`config.mk`:
```
export PLATFORM = ihp-sg13g2
export DESIGN_NAME = ccc_dyncfg_ctrl_flat
export DESIGN_NICKNAME = d
export VERILOG_FILES = /design/src/rtl/ccc_dyncfg_ctrl_if.sv /design/src/rtl/ccc_dyncfg_ctrl.sv /design/src/flat_wrapper.sv
export SDC_FILE = /design/constraint.sdc
export NUM_CORES = 1
export LEC_CHECK = 0
export ABC_AREA = 1
export BUFFER_PORTS_ARGS = -buffer_cell sg13g2_buf_2
export CAP_MARGIN = 20
export CORE_MARGIN = 22
export CORE_UTILIZATION = 35
export CTS_CLUSTER_SIZE = 4
export DETAILED_ROUTE_END_ITERATION = 8
export GPL_ROUTABILITY_DRIVEN = 0
export HOLD_SLACK_MARGIN = 0.08
export PLACE_DENSITY = 0.65
export SLEW_MARGIN = 10
export SYNTH_ARGS = -nofsm -noshare
export SYNTH_HDL_FRONTEND = slang
export SYNTH_SLANG_ARGS = --single-unit
```
`constraint.sdc`:
```
create_clock -name CLK -period 3.17 [get_ports CLK]
set_clock_uncertainty 0.15 [all_clocks]
set_input_delay 0.317 -clock CLK [delete_from_list [all_inputs] [get_ports CLK]]
set_output_delay 0.317 -clock CLK [all_outputs]
set_load 0.005 [all_outputs]
```
`src/rtl/ccc_dyncfg_ctrl_if.sv`:
```
// ----------------------------------------------------------------------------
// ccc_dyncfg_ctrl_if
// Bundles the request and CCC serial-port signals of ccc_dyncfg_ctrl.
//   CFG_REQ      start request from the configuration register block
//   CFG_WORD     configuration image to shift into the CCC
//   LOCK         CCC lock (asynchronous to CLK)
//   SDOUT        CCC serial configuration output
//   SCLK/SDIN    serial configuration clock / data
//   SSHIFT       shift enable
//   SUPDATE      update strobe
//   MODE         dynamic-configuration select
//   BUSY/DONE    status; DONE is a one-cycle success pulse
//   TIMEOUT_ERR  sticky lock-timeout flag
//   READBACK     previous configuration shifted out of the CCC
// modport slave  : controller side
// modport master : environment side (register block + CCC macro)
// ----------------------------------------------------------------------------
interface ccc_dyncfg_ctrl_if #(
    parameter int unsigned CFG_WIDTH = 81
) ();
    logic                 CFG_REQ;
    logic [CFG_WIDTH-1:0] CFG_WORD;
    logic                 LOCK;
    logic                 SDOUT;
    logic                 SCLK;
    logic                 SDIN;
    logic                 SSHIFT;
    logic                 SUPDATE;
    logic                 MODE;
    logic                 BUSY;
    logic                 DONE;
    logic                 TIMEOUT_ERR;
    logic [CFG_WIDTH-1:0] READBACK;

    modport slave (
        input  CFG_REQ, CFG_WORD, LOCK, SDOUT,
        output SCLK, SDIN, SSHIFT, SUPDATE, MODE, BUSY, DONE, TIMEOUT_ERR, READBACK
    );

    modport master (
        output CFG_REQ, CFG_WORD, LOCK, SDOUT,
        input  SCLK, SDIN, SSHIFT, SUPDATE, MODE, BUSY, DONE, TIMEOUT_ERR, READBACK
    );
endinterface

```
`src/rtl/ccc_dyncfg_ctrl.sv`:
```
// ----------------------------------------------------------------------------
// ccc_dyncfg_ctrl
// Reprograms the CCC/PLL through its dynamic-configuration serial port:
// shifts a captured configuration word in LSB first, pulses the update
// strobe, then waits for a stable PLL lock (with timeout). The previous
// configuration coming out on SDOUT is collected into READBACK.
// Ports:
//   CLK    system clock, rising edge
//   RESET  synchronous, active-high reset
//   bus    ccc_dyncfg_ctrl_if.slave (request, CCC serial port, status)
// ----------------------------------------------------------------------------
module ccc_dyncfg_ctrl #(
    parameter int unsigned CFG_WIDTH    = 81,
    parameter int unsigned SCLK_HALF    = 4,
    parameter int unsigned LOCK_STABLE  = 16,
    parameter int unsigned LOCK_TIMEOUT = 65535
) (
    input  logic             CLK,
    input  logic             RESET,
    ccc_dyncfg_ctrl_if.slave bus
);
    localparam int unsigned BW = (CFG_WIDTH    > 1) ? $clog2(CFG_WIDTH)    : 1;
    localparam int unsigned PW = (SCLK_HALF    > 1) ? $clog2(SCLK_HALF)    : 1;
    localparam int unsigned UW = $clog2(2 * SCLK_HALF);
    localparam int unsigned SW = $clog2(LOCK_STABLE + 1);
    localparam int unsigned TW = (LOCK_TIMEOUT > 1) ? $clog2(LOCK_TIMEOUT) : 1;

    localparam logic [BW-1:0] BIT_LAST   = BW'(CFG_WIDTH - 1);
    localparam logic [PW-1:0] PH_LAST    = PW'(SCLK_HALF - 1);
    localparam logic [UW-1:0] UPD_LAST   = UW'(2 * SCLK_HALF - 1);
    localparam logic [SW-1:0] STABLE_TGT = SW'(LOCK_STABLE);
    localparam logic [TW-1:0] TO_LAST    = TW'(LOCK_TIMEOUT - 1);

    typedef enum logic [1:0] {
        ST_IDLE,
        ST_SHIFT,
        ST_UPDATE,
        ST_WAIT_LOCK
    } state_t;

    state_t               r_state;
    state_t               w_state_nxt;

    logic [CFG_WIDTH-1:0] r_sr;       // outgoing image, shifted right per bit
    logic [CFG_WIDTH-1:0] r_rb;       // readback, SDOUT enters at the MSB
    logic [BW-1:0]        r_bit;      // current bit index
    logic [PW-1:0]        r_ph;       // cycle within current SCLK half-period
    logic                 r_half;     // 0 = SCLK low phase, 1 = high phase
    logic [UW-1:0]        r_upd;      // SUPDATE cycle counter
    logic [SW-1:0]        r_stable;   // consecutive synchronized LOCK-high cycles
    logic [TW-1:0]        r_cyc;      // WAIT_LOCK cycle counter
    logic                 r_lock_s1;
    logic                 r_lock_s2;
    logic                 r_mode;
    logic                 r_done;
    logic                 r_toerr;

    logic                 w_accept;
    logic                 w_ph_end;
    logic                 w_bit_end;
    logic                 w_rise;
    logic                 w_lock_ok;
    logic                 w_lock_to;
    logic [SW-1:0]        w_stable_nxt;
    logic                 w_sclk;
    logic                 w_sdin;
    logic                 w_sshift;
    logic                 w_supdate;

    // ------------------------------------------------------------------
    // State register
    // ------------------------------------------------------------------
    always_ff @(posedge CLK) begin
        if (RESET) begin
            r_state <= ST_IDLE;
        end else begin
            r_state <= w_state_nxt;
        end
    end

    // ------------------------------------------------------------------
    // Next-state and serial-port outputs
    // ------------------------------------------------------------------
    always_comb begin
        w_state_nxt  = r_state;
        w_accept     = 1'b0;
        w_ph_end     = (r_ph == PH_LAST);
        w_bit_end    = 1'b0;
        w_rise       = 1'b0;
        w_lock_ok    = 1'b0;
        w_lock_to    = 1'b0;
        w_stable_nxt = r_lock_s2 ? (r_stable + SW'(1)) : '0;
        w_sclk       = 1'b0;
        w_sdin       = 1'b0;
        w_sshift     = 1'b0;
        w_supdate    = 1'b0;

        unique case (r_state)
            ST_IDLE: begin
                if (bus.CFG_REQ) begin
                    w_accept    = 1'b1;
                    w_state_nxt = ST_SHIFT;
                end
            end

            ST_SHIFT: begin
                w_sshift  = 1'b1;
                w_sclk    = r_half;
                w_sdin    = r_sr[0];
                // first cycle of the high phase is the SCLK rising edge
                w_rise    = r_half && (r_ph == '0);
                w_bit_end = r_half && w_ph_end;
                if (w_bit_end && (r_bit == BIT_LAST)) begin
                    w_state_nxt = ST_UPDATE;
                end
            end

            ST_UPDATE: begin
                w_supdate = 1'b1;
                if (r_upd == UPD_LAST) begin
                    w_state_nxt = ST_WAIT_LOCK;
                end
            end

            ST_WAIT_LOCK: begin
                // success is tested first so it wins over a same-cycle timeout
                if (w_stable_nxt == STABLE_TGT) begin
                    w_lock_ok   = 1'b1;
                    w_state_nxt = ST_IDLE;
                end else if (r_cyc == TO_LAST) begin
                    w_lock_to   = 1'b1;
                    w_state_nxt = ST_IDLE;
                end
            end

            default: begin
                w_state_nxt = ST_IDLE;
            end
        endcase
    end

    // ------------------------------------------------------------------
    // Datapath: shift/readback registers, counters, status flags
    // ------------------------------------------------------------------
    always_ff @(posedge CLK) begin
        if (RESET) begin
            r_sr      <= '0;
            r_rb      <= '0;
            r_bit     <= '0;
            r_ph      <= '0;
            r_half    <= 1'b0;
            r_upd     <= '0;
            r_stable  <= '0;
            r_cyc     <= '0;
            r_lock_s1 <= 1'b0;
            r_lock_s2 <= 1'b0;
            r_mode    <= 1'b0;
            r_done    <= 1'b0;
            r_toerr   <= 1'b0;
        end else begin
            r_lock_s1 <= bus.LOCK;
            r_lock_s2 <= r_lock_s1;
            r_done    <= w_lock_ok;

            if (w_accept) begin
                r_sr    <= bus.CFG_WORD;
                r_toerr <= 1'b0;
                r_mode  <= 1'b1;
                r_bit   <= '0;
                r_ph    <= '0;
                r_half  <= 1'b0;
            end else if (r_state == ST_SHIFT) begin
                if (w_ph_end) begin
                    r_ph   <= '0;
                    r_half <= ~r_half;
                    if (r_half) begin
                        r_sr  <= r_sr >> 1;
                        r_bit <= (r_bit == BIT_LAST) ? '0 : (r_bit + BW'(1));
                    end
                end else begin
                    r_ph <= r_ph + PW'(1);
                end
            end

            if (w_rise) begin
                r_rb <= {bus.SDOUT, r_rb[CFG_WIDTH-1:1]};
            end

            if ((r_state == ST_UPDATE) && (r_upd != UPD_LAST)) begin
                r_upd <= r_upd + UW'(1);
            end else begin
                r_upd <= '0;
            end

            // counters only live while WAIT_LOCK persists; cleared on exit
            if ((r_state == ST_WAIT_LOCK) && (w_state_nxt == ST_WAIT_LOCK)) begin
                r_stable <= w_stable_nxt;
                r_cyc    <= r_cyc + TW'(1);
            end else begin
                r_stable <= '0;
                r_cyc    <= '0;
            end

            if (w_lock_to) begin
                r_toerr <= 1'b1;
            end
        end
    end

    assign bus.SCLK        = w_sclk;
    assign bus.SDIN        = w_sdin;
    assign bus.SSHIFT      = w_sshift;
    assign bus.SUPDATE     = w_supdate;
    assign bus.MODE        = r_mode;
    assign bus.BUSY        = (r_state != ST_IDLE);
    assign bus.DONE        = r_done;
    assign bus.TIMEOUT_ERR = r_toerr;
    assign bus.READBACK    = r_rb;

endmodule
```
`src/flat_wrapper.sv`:
```
// flat-port wrapper written by rule: the top's interface ports become plain ports
module ccc_dyncfg_ctrl_flat 
#(
    parameter int unsigned CFG_WIDTH    = 81,
    parameter int unsigned SCLK_HALF    = 4,
    parameter int unsigned LOCK_STABLE  = 16,
    parameter int unsigned LOCK_TIMEOUT = 65535
)
  (CLK, RESET, bus_CFG_REQ, bus_CFG_WORD, bus_LOCK, bus_SDOUT, bus_SCLK, bus_SDIN, bus_SSHIFT, bus_SUPDATE, bus_MODE, bus_BUSY, bus_DONE, bus_TIMEOUT_ERR, bus_READBACK);
  ccc_dyncfg_ctrl_if #(.CFG_WIDTH(CFG_WIDTH)) bus_i ();
  input  logic CLK;
  input  logic RESET;
  input wire logic [$bits(bus_i.CFG_REQ)-1:0] bus_CFG_REQ;
  input wire logic [$bits(bus_i.CFG_WORD)-1:0] bus_CFG_WORD;
  input wire logic [$bits(bus_i.LOCK)-1:0] bus_LOCK;
  input wire logic [$bits(bus_i.SDOUT)-1:0] bus_SDOUT;
  output wire logic [$bits(bus_i.SCLK)-1:0] bus_SCLK;
  output wire logic [$bits(bus_i.SDIN)-1:0] bus_SDIN;
  output wire logic [$bits(bus_i.SSHIFT)-1:0] bus_SSHIFT;
  output wire logic [$bits(bus_i.SUPDATE)-1:0] bus_SUPDATE;
  output wire logic [$bits(bus_i.MODE)-1:0] bus_MODE;
  output wire logic [$bits(bus_i.BUSY)-1:0] bus_BUSY;
  output wire logic [$bits(bus_i.DONE)-1:0] bus_DONE;
  output wire logic [$bits(bus_i.TIMEOUT_ERR)-1:0] bus_TIMEOUT_ERR;
  output wire logic [$bits(bus_i.READBACK)-1:0] bus_READBACK;
  assign bus_i.CFG_REQ = bus_CFG_REQ;
  assign bus_i.CFG_WORD = bus_CFG_WORD;
  assign bus_i.LOCK = bus_LOCK;
  assign bus_i.SDOUT = bus_SDOUT;
  assign bus_SCLK = bus_i.SCLK;
  assign bus_SDIN = bus_i.SDIN;
  assign bus_SSHIFT = bus_i.SSHIFT;
  assign bus_SUPDATE = bus_i.SUPDATE;
  assign bus_MODE = bus_i.MODE;
  assign bus_BUSY = bus_i.BUSY;
  assign bus_DONE = bus_i.DONE;
  assign bus_TIMEOUT_ERR = bus_i.TIMEOUT_ERR;
  assign bus_READBACK = bus_i.READBACK;
  ccc_dyncfg_ctrl #(.CFG_WIDTH(CFG_WIDTH), .SCLK_HALF(SCLK_HALF), .LOCK_STABLE(LOCK_STABLE), .LOCK_TIMEOUT(LOCK_TIMEOUT)) u_core (.CLK(CLK), .RESET(RESET), .bus(bus_i));
endmodule
```
-- After elaboration in Yosys (flattened, before gate mapping)
Cells that the tools add are included.
- $add $sub $neg: 5
- eq/ne operators: 10
- mux-type cells: 26
- bitwise operators: 4
- reduce and logical (&&, ||, !) cells: 19
- operators with widths (kind ; number):
    81-bit 2-to-1 mux ; 4
    16-bit by 1-bit adder with 16-bit output (second input constant) ; 1
    16-bit == test (second input constant) ; 1
    1-bit 2-to-1 mux ; 13
    2-bit 2-to-1 mux ; 6
    2-bit nonzero test ; 5
    2-bit == test (second input constant) ; 4
    2-bit one-hot mux with 4 select lines ; 1
    2-bit OR reduction ; 4
    7-bit by 1-bit adder with 7-bit output (second input constant) ; 1
    7-bit == test (second input constant) ; 1
    7-bit 2-to-1 mux ; 1
    3-bit AND reduction ; 2
    5-bit by 1-bit adder with 5-bit output (second input constant) ; 1
    5-bit == test (second input constant) ; 1
    1-bit logical AND ; 5
    5-bit 2-to-1 mux ; 1
    2-bit zero test ; 2
    1-bit inverter ; 4
    3-bit by 1-bit adder with 3-bit output (second input constant) ; 1
    3-bit == test (second input constant) ; 1
    3-bit inequality test (second input constant) ; 1
    2-bit by 1-bit adder with 2-bit output (second input constant) ; 1
    2-bit by 1-bit == test with 1-bit output (second input constant) ; 1
    2-bit AND reduction ; 1
- register bits after elaboration: 203
- input port bits: 86
- output and inout port bits: 89
- logic and storage cells: 78

-- Depth between registers and ports, before layout
Gate-level depths: netlist of run 1.
- depth after elaboration: 9
- gate-level depth with buffers: 10
- gate-level depth less buffers: 9

-- Worst setup path after synthesis of run 1
Ideal clock, no wire load.
- path type: input to register
- start: input port RESET
- end: register u_core.r_cyc[13]
- setup time: 0.121 ns
- arrival time: 0.901 ns
- data required time: 2.899 ns
- path slack: 1.998 ns
- cell stages on the path: 8
- path buffers: 2
- path through: buf_2 inv_1 and3_1 nand2_1 nor2_2 inv_4 buf_8 nor2_1
- longest elaborated chain between the ends: 1
- RTL lines (item ; RTL line ; RTL):
    start, declared ; flat_wrapper.sv:12 ; input logic RESET;
    2-bit OR reduction (no line) ; n/a ;
    end signal, assigned ; ccc_dyncfg_ctrl.sv:198 ; r_cyc <= r_cyc + TW'(1);
    end, declared ; ccc_dyncfg_ctrl.sv:51 ; logic [TW-1:0] r_cyc;
Every way passes these cells.
A chain may end at the register's enable or synchronous reset.

-- Worst setup path in the final report of run 1
- start: register u_core.r_state[0]
- end: register u_core.r_sr[29]
- longest elaborated chain between the ends: 4
- elaborated cells between the ends (all ways): 8
- those cells by class: eq/ne (1); mux (2); reduce/logical (5)
- RTL lines (item ; RTL line ; RTL):
    start, declared ; ccc_dyncfg_ctrl.sv:41 ; state_t r_state;
    start signal, assigned ; ccc_dyncfg_ctrl.sv:77 ; r_state <= w_state_nxt;
    2-bit zero test ; ccc_dyncfg_ctrl.sv:98 ; unique case (r_state)
    1-bit 2-to-1 mux ; ccc_dyncfg_ctrl.sv:98 ;
    2-bit nonzero test (no line) ; n/a ;
    3-bit AND reduction (no line) ; n/a ;
    end signal, assigned ; ccc_dyncfg_ctrl.sv:166 ; r_sr <= bus.CFG_WORD;
    end signal, assigned ; ccc_dyncfg_ctrl.sv:177 ; r_sr <= r_sr >> 1;
    end, declared ; ccc_dyncfg_ctrl.sv:44 ; logic [CFG_WIDTH-1:0] r_sr;
Parallel ways exist; a longest one is shown, timed or not.

==> results.tsv, run 1 <==
metric	value	unit
Detail Placement HPWL	26440	um
sw power	1.190	mW
drt first pass iters	6	
Max IR drop VDD	5362	uV
die width	263.7	um
Crit path required time	3.22	ns
antenna violation net count after detailed routing	0	
cell internal pwr	6.442	mW
Clock power frac	49.2	%
gr usage total	6.772	%
Die Area	69560	um^2
max-fanout violation count	0	
Final min period	2.069	ns
Gate power share	4.0	%
YS warnings	1	
overflow left after global routing	0	
Synth-to-Final Area Change	40.40	%
Post-Layout Cell Count	1526	
antenna violations before repair	0	
Mapped Area	16900	um^2
Layout Utilization	50.20	%
most frequent CP cell	buf_1	
first-iteration detailed-routing DRC count	381	
Max Root-Sink Buffers	3	
Crit Path Class	register to register	
CP arrival	2.12	ns
layout cell share with drive strength beyond 1	16.84	%
CTS H-tree lvls	3	
crit end category	register	
WL final	35530	um
RSZ-0062 raised after global routing	false	
max cap viols	0	
largest net degree at the start of global routing	9	
CTS Buf Count	60	
status	complete, no violations	
via count	8109	
hold_ws	0.1033	ns
sequential power share	46.8	%
vias in the first global route	8550	
nets	1608	
Rel. slew slack	85.45	%
first-pass GRT wire length	56070	um
fmax	483.3	MHz
clock-pin transition on the worst setup and hold timing paths	0.02	ns
CP max FO	8	
diode count	0	
setup bufs post-CTS	0	
most frequent cells in the layout	dfrbpq_1 (203), tiehi (203), a21oi_1 (175)	
Tapcells	0	
CTS tree	done	
Max stage delay on crit path	0.22	ns
CP Buf/Inv Count	7	
final worst path period share	65.27	%
row count	57	
Setup crit start kind	register	
Gate Count Post-Synth	977	
final count of hold timing violations	0	
slowest CP cell	buf_1	
crit-path leading delay family	buffers and inverters	
Pwr Density	321.7	nW/um^2
CP Cell Sequence	nor2_1, inv_1, nor2b_2, buf_1, buf_1, buf_1, buf_1, buf_1, buf_1, nor2b_1, a22oi_1, a21oi_1	
Yosys reg bits	203	
Initial Util	35.76	%
CTS sink cnt	203	
sw frac	15.59	%
placeable core area	47260	um^2
sequential share of the synthesized area	58.86	%
Final TNS setup	0	ns
DRC	0	
setup violators final	0	
IO buf count	174	
Avg Cell Area, Syn	17.30	um^2
CTS root buf	buf_8	
Post-Place Cells	1389	
chip height	263.7	um
P_leak	1641	nW
via/cell ratio	5.314	
Unique masters post-synth	30	
Ports	175	
Hold Crit Class	input port to register	
worst slew pin tran	0.3648	ns
Slew Limit Fails	0	
wire length per cell	23.28	um
Clock Latency Late Sink	0.32	ns
-- worst reg2reg max path: stages (launching register included) --
cell and delay [ns]:
dfrbpq_1 0.19, nor2_1 0.07, inv_1 0.05, nor2b_2 0.07
buf_1 0.21, buf_1 0.22, buf_1 0.17, buf_1 0.19
buf_1 0.20, buf_1 0.20, nor2b_1 0.07, a22oi_1 0.08
a21oi_1 0.07
-- flip-flops by register name, summed over array words and instances (netlist names) --
| register | flops |
|---|---|
| u_core.r_stable | 5 |
| u_core.r_sr | 81 |
| u_core.r_ph | 2 |
| u_core.bus.DONE | 1 |
| u_core.r_state | 2 |
| u_core.r_cyc | 16 |
| u_core.r_lock_s1 | 1 |
| u_core.r_half | 1 |
| u_core.r_bit | 7 |
| u_core.r_lock_s2 | 1 |
| u_core.bus.READBACK | 81 |
| u_core.bus.TIMEOUT_ERR | 1 |
| u_core.bus.MODE | 1 |
| u_core.r_upd | 3 |
-- logic make-up after synthesis --
logic type             synth area share, %
AO/OA/AOI/OAI                        19.21
XOR/XNOR                            0.6873
buffers and inverters                9.235
flip-flops                           58.86
other                              0.04295
AND/OR/NAND/NOR                      11.96
-- cell usage after synthesis --
| cell type | number | area share, % |
|---|---|---|
| dfrbpq_1 | 203 | 59 |
| a21oi_1 | 175 | 9.4 |
| inv_1 | 108 | 3.5 |
| o21ai_1 | 86 | 4.6 |
| a22oi_1 | 81 | 5.2 |
| nand2_1 | 69 | 3.0 |
| nand3_1 | 50 | 2.7 |
| nor2b_1 | 41 | 2.2 |
| nor2_1 | 34 | 1.5 |
| buf_1 | 22 | 0.94 |
| buf_2 | 22 | 1.2 |
| buf_8 | 16 | 2.2 |
| nor3_1 | 16 | 0.86 |
| buf_4 | 13 | 1.1 |
| nand2b_1 | 7 | 0.38 |
| nor2_2 | 6 | 0.39 |
| xnor2_1 | 6 | 0.52 |
| inv_4 | 3 | 0.19 |
| nand2_2 | 3 | 0.19 |
| and2_1 | 2 | 0.11 |
| inv_2 | 2 | 0.086 |
| nor3_2 | 2 | 0.19 |
| nor4_1 | 2 | 0.13 |
| xor2_1 | 2 | 0.17 |
| and3_1 | 1 | 0.075 |
| nand3b_1 | 1 | 0.075 |
| nor2b_2 | 1 | 0.075 |
| nor4_2 | 1 | 0.13 |
| or2_1 | 1 | 0.054 |
| tiehi | 1 | 0.043 |
-- stage by stage --
stage	worst slack, ns	total power, mW	instance area, um^2
5_1_grt	0.9730	7.825	23730
3_5_place_dp	1.035	3.841	19810
2_1_floorplan	1.998	3.765	18370
4_1_cts	1.142	7.669	23730
3_3_place_gp	1.102	3.838	19810
6_report	1.101	7.633	23730
-- path summary, 6_finish.rpt --
check	startpoint	end	slack, ns	cells past startpoint
min	bus_CFG_WORD[13]	u_core.r_sr[13]	0.10	3
max reg2reg	u_core.r_state[0]	u_core.r_sr[29]	1.10	12
max	u_core.r_state[0]	u_core.r_sr[29]	1.10	12
min reg2reg	u_core.r_lock_s1	u_core.r_lock_s2	0.11	1
-- final cells by class --
cell class	count	area, um^2
Fill cell	2648	23540
Sequential cell	203	9945
Multi-Input combinational cell	587	5387
Timing Repair Buffer	354	3529
Clock buffer	65	2752
Tie cell	203	1473
Inverter	113	635.0
Clock inverter	1	5.443
-- per-layer routing --
| metal | part of all wire (%) | up-vias | GRT usage (%) | wire, um |
|---|---|---|---|---|
| Metal5 | 0 | - | 0 | 0 |
| Metal1 | - | 4391 | - | - |
| Metal4 | 3.0 | 0 | 0.3067 | 1076 |
| Metal3 | 44 | 123 | 10.51 | 15460 |
| Metal2 | 53 | 3595 | 16.99 | 18990 |
-- what timing repair did --
action                                 4_1_cts  5_1_grt
hold buffers                                71        0
endpoints found under the hold margin       70        0
gates resized for setup                      0        0
-- power by group through the flow --
stage	combinational, mW	sequential [mW]	clock (mW)
5_1_grt	0.338	3.58	3.91
2_1_floorplan	0.173	3.59	0
4_1_cts	0.298	3.57	3.80
6_report	0.305	3.58	3.75
3_5_place_dp	0.242	3.60	0
3_3_place_gp	0.239	3.60	0
(Power assumes the default switching activity.)
==> run 2: changes to the inputs <==
Settings changed: PLACE_DENSITY 0.65 to 0.67.
Clock period 3.17 ns to 1.7 ns, I/O delays scaled along.
==> run 2 against run 1 <==
Against the previous run: power up 87%; setup slack worse by 0.95 ns; sequential share of layout area down 0.61 points; worst hold slack worse by 0.0026 ns; cell count up 1.5%; combinational power up 97%; design area up 1.5%; largest power group unchanged; fmax up 34%; critical path depth down 4.
==> results.tsv, run 2 (synthesized netlist as in run 1, its figures left out) <==
metric	value	unit	change
HP Start	u_core.r_lock_s1		
vias in the first global route	8471		-0.92%
Metal2 Use GR	17.71	%	+0.72 points
Layout Utilization	50.94	%	+0.74 points
max-fanout violation count	0		unchanged
CTS tree	done		
most frequent cells in the layout	dfrbpq_1 (203), tiehi (203), buf_2 (183)		
status	complete, no violations		
total power	14.26	mW	+87%
Crit Path Class	register to register		
Max IR drop VDD	11200	uV	+110%
reg2reg start	u_core.r_state[0]		
CP Cell Sequence	nand2_2, inv_4, nand2_2, inv_4, buf_1, buf_1, nand3_1, a21oi_1		
setup violators final	0		unchanged
max cap viols	0		unchanged
overflow left after global routing	0		unchanged
Metal3 usage	10.50	%	about the same
CP max FO	8		unchanged
gr usage total	6.874	%	+0.10 points
CP Buf/Inv Count	4		-3
CTS Buf Count	60		unchanged
hold_ws	0.1007	ns	-0.002582 ns
Hold Crit Depth	1		-2
hold buffers post-CTS	84		+18%
Pwr Density	592.1	nW/um^2	+84%
Clock Latency Late Sink	0.33	ns	about the same
Post-Layout Cell Count	1549		+1.5%
die width	263.7	um	unchanged
largest net degree at the start of global routing	9		unchanged
Max stage delay on crit path	0.22	ns	about the same
Setup crit start kind	register		
first-iteration detailed-routing DRC count	455		+19%
worst hold endpoint	u_core.r_lock_s2		
Slew Limit Fails	0		unchanged
clock-pin transition on the worst setup and hold timing paths	0.02	ns	about the same
diode count	0		unchanged
Post-Place Cells	1399		+0.72%
antenna violation net count after detailed routing	0		unchanged
Synth-to-Final Area Change	42.46	%	
Ports	175		unchanged
global route hottest layer	Metal2		
nets	1631		+1.4%
CTS sink cnt	203		unchanged
crit end category	register		
CTS H-tree lvls	3		unchanged
final count of hold timing violations	0		unchanged
DRC	0		unchanged
IO buf count	174		unchanged
critical path depth	8		-4
reg2reg setup slack	0.15	ns	-0.95 ns
row count	57		unchanged
CP arrival	1.59	ns	-0.53 ns
CTS root buf	buf_8		
setup bufs post-CTS	0		unchanged
final worst path period share	90.96	%	+26 points
first-pass GRT wire length	56090	um	about the same
Max Root-Sink Buffers	3		unchanged
crit-path leading delay family	buffers and inverters		
antenna violations before repair	0		unchanged
drt first pass iters	5		-1
fmax	646.7	MHz	+34%
Initial Util	35.76	%	unchanged
RR Endpoint	u_core.r_sr[66]		
via/cell ratio	5.325		+0.22%
Final TNS setup	0	ns	unchanged
FF-to-FF path depth	8		-4
Hold Crit Class	register to register		
chip height	263.7	um	unchanged
Crit path required time	1.74	ns	-1.48 ns
Die Area	69560	um^2	unchanged
placeable core area	47260	um^2	unchanged
worst slew pin tran	0.2448	ns	-0.1199 ns
P_leak	1625	nW	-0.93%
wire length per cell	23.50	um	+0.93%
Detail Placement HPWL	26920	um	+1.8%
Final min period	1.546	ns	-0.5227 ns
via count	8249		+1.7%
Rel. slew slack	90.24	%	+4.8 points
RSZ-0062 raised after global routing	false		
post-CTS resize count	0		unchanged
WL final	36400	um	+2.5%
slowest CP cell	buf_1		
Metal4 GRT Util	0.06259	%	-0.24 points
layout cell share with drive strength beyond 1	17.43	%	+0.59 points
Tapcells	0		unchanged
run 2: cell type report:
cell class	count	area, um^2
fillers	2633	23190
clock buffers	65	2752
inverters	113	635.0
multi-input cells	587	5387
clock inverters	1	5.443
tie cells	203	1473
flip-flops and latches	203	9945
repair buffers	377	3877
run 2: per-layer routing:
layer / routed length [um] / share of wire, %
Metal2: 19910 / 55
Metal3: 15470 / 42
Metal4: 1023 / 2.8
Metal5: 0 / 0
run 2: stage by stage:
stage                     cell area [um^2]  worst slack (ns)
after global routing                 24080          0.006091
after floorplan                      18370            0.5831
after CTS                            24080            0.1733
final                                24080            0.1538
after global placement               19950            0.2493
after detailed placement             19950            0.1874
run 2: how the worst max path moves through the flow:
stage                      startpoint               to  slack (ns)
global route        u_core.r_state[0]  u_core.r_sr[24]       0.006
floorplan           u_core.r_state[0]  u_core.r_sr[26]        0.58
detailed placement  u_core.r_state[0]  u_core.r_sr[53]        0.19
finish              u_core.r_state[0]  u_core.r_sr[66]        0.15
global placement    u_core.r_state[0]  u_core.r_sr[61]        0.25
CTS                 u_core.r_state[0]  u_core.r_sr[53]        0.17
run 2: where the power goes:
group          internal [mW]  total [mW]  switching, mW
registers               6.63        6.67         0.0404
clock network           5.12        6.99           1.86
logic                  0.292       0.601          0.310
run 2: worst reg2reg max path: stages (launching register included):
cell      delay [ns]
dfrbpq_1        0.21
nand2_2         0.13
inv_4           0.05
nand2_2         0.12
inv_4           0.07
buf_1           0.19
buf_1           0.22
nand3_1         0.15
a21oi_1         0.12
==> run 3: changes to the inputs <==
Settings changed: BUFFER_PORTS_ARGS -buffer_cell sg13g2_buf_2 to -buffer_cell sg13g2_buf_4, CTS_BUF_LIST from default to sg13g2_buf_8, MAX_ROUTING_LAYER from default to Metal4.
==> run 3 against run 2 <==
Against the previous run: utilization down 0.58 points; combinational power rose by 8.0%; critical endpoint is now u_core.r_sr[65]; clock power shrank 39%; cell count up 0.19%.
==> results.tsv, run 3 (synthesized netlist as in run 1, its figures left out) <==
metric	value	unit	change
diode count	0		unchanged
Hold Crit Class	register to register		
drt first pass iters	4		-1
CTS H-tree lvls	3		unchanged
chip height	263.7	um	unchanged
DRC	0		unchanged
CP max FO	8		unchanged
overflow left after global routing	0		unchanged
final count of hold timing violations	0		unchanged
die width	263.7	um	unchanged
Max Root-Sink Buffers	3		unchanged
antenna violations before repair	0		unchanged
post-CTS resize count	0		unchanged
CTS tree	done		
placed instance area	20890	um^2	+4.7%
status	complete, no violations		
crit end category	register		
Rel. slew slack	90.47	%	+0.23 points
worst slew pin tran	0.2391	ns	-0.005750 ns
gr usage total	9.572	%	+2.7 points
Setup crit start kind	register		
Layout Utilization	50.36	%	-0.58 points
Synth-to-Final Area Change	40.85	%	
Tapcells	0		unchanged
Routed Metal2 length	20120	um	+1.0%
placeable core area	47260	um^2	unchanged
Ports	175		unchanged
max-fanout violation count	0		unchanged
Final min period	1.503	ns	-0.04291 ns
Clock Latency Late Sink	0.29	ns	-0.04 ns
CTS Buf Count	60		unchanged
Pwr Density	486.0	nW/um^2	-18%
via/cell ratio	5.264		-1.2%
hold_ws	0.1082	ns	+0.007472 ns
Slew Limit Fails	0		unchanged
Max IR drop VDD	7993	uV	-29%
Final TNS setup	0	ns	unchanged
clock-pin transition on the worst setup and hold timing paths	0.03	ns	about the same
CP arrival	1.51	ns	-0.08 ns
# fillers	2640		+0.27%
antenna violation net count after detailed routing	0		unchanged
CTS sink cnt	203		unchanged
nets	1634		+0.18%
first-pass GRT wire length	57010	um	+1.6%
via count	8169		-0.97%
layout cell share with drive strength beyond 1	17.14	%	-0.29 points
setup violators final	0		unchanged
Detail Placement HPWL	27380	um	+1.7%
vias in the first global route	8656		+2.2%
final worst path period share	88.43	%	-2.5 points
Crit Path Class	register to register		
P_leak	1634	nW	+0.55%
largest net degree at the start of global routing	9		unchanged
wire length per cell	23.40	um	-0.43%
Metal3 WL	15600	um	+0.85%
post-route cell area	23800	um^2	-1.1%
RSZ-0062 raised after global routing	false		
Crit path required time	1.71	ns	-0.03 ns
WL final	36320	um	-0.24%
most frequent cells in the layout	dfrbpq_1 (203), tiehi (203), buf_4 (176)		
CTS root buf	buf_8		
Die Area	69560	um^2	unchanged
first-iteration detailed-routing DRC count	375		-18%
IO buf count	174		unchanged
total power	11.57	mW	-19%
fmax	665.2	MHz	+2.9%
hold buffers post-CTS	84		unchanged
Initial Util	35.76	%	unchanged
routed length on Metal4	598	um	-42%
setup bufs post-CTS	0		unchanged
max cap viols	0		unchanged
row count	57		unchanged
run 3: cell types whose count changed in the layout (fill, tap and decap cells not counted):
cell,before,now
buf_1,106,113
buf_16,56,0
buf_2,183,6
buf_4,2,176
buf_8,11,66
run 3: worst max-delay path, stage by stage, from the launching register on:
cell and delay (ns):
dfrbpq_1 0.19, inv_2 0.04, nand2_2 0.08, inv_4 0.05, nand2_2 0.09, inv_4 0.06
nor2_2 0.13, buf_8 0.12, buf_1 0.17, buf_1 0.14, nand2_1 0.06, a21oi_1 0.09
run 3: layout make-up:
class	count	area (um^2)	share of cell area, %
clock buffer	65	1533	6.441
clock inverter	1	5.443	0.02287
inverter	113	635.0	2.668
multi-input combinational	587	5387	22.63
sequential	203	9945	41.78
tie	203	1473	6.189
timing repair buffer	380	4824	20.27
run 3: where the power goes:
part / internal [mW] / total (mW) / switching, mW
registers: 6.62 / 6.66 / 0.0401
logic: 0.333 / 0.649 / 0.316
clock network: 2.79 / 4.26 / 1.46
run 3: worst paths after layout:
path | from | endpoint | slack (ns) | depth (start not counted)
hold / removal | u_core.r_lock_s1 | u_core.r_lock_s2 | 0.11 | 1
setup reg to reg | u_core.r_state[1] | u_core.r_sr[65] | 0.20 | 11
setup / recovery | u_core.r_state[1] | u_core.r_sr[65] | 0.20 | 11
hold reg to reg | u_core.r_lock_s1 | u_core.r_lock_s2 | 0.11 | 1
run 3: stage by stage:
step,cells,setup slack [ns]
finish,1552,0.1967
global route,1552,0.04972
CTS,1552,0.1861
detailed placement,1402,0.1957
global placement,1402,0.2447
floorplan,1179,0.5831
run 3: routing by layer:
layer | vias to the layer above | GRT usage [%] | part of all wire, %
Metal1 | 4434 | - | -
Metal2 | 3609 | 17.64 | 55
Metal3 | 126 | 10.65 | 43
Metal4 | 0 | 0.1314 | 1.6
Metal5 | - | - | 0
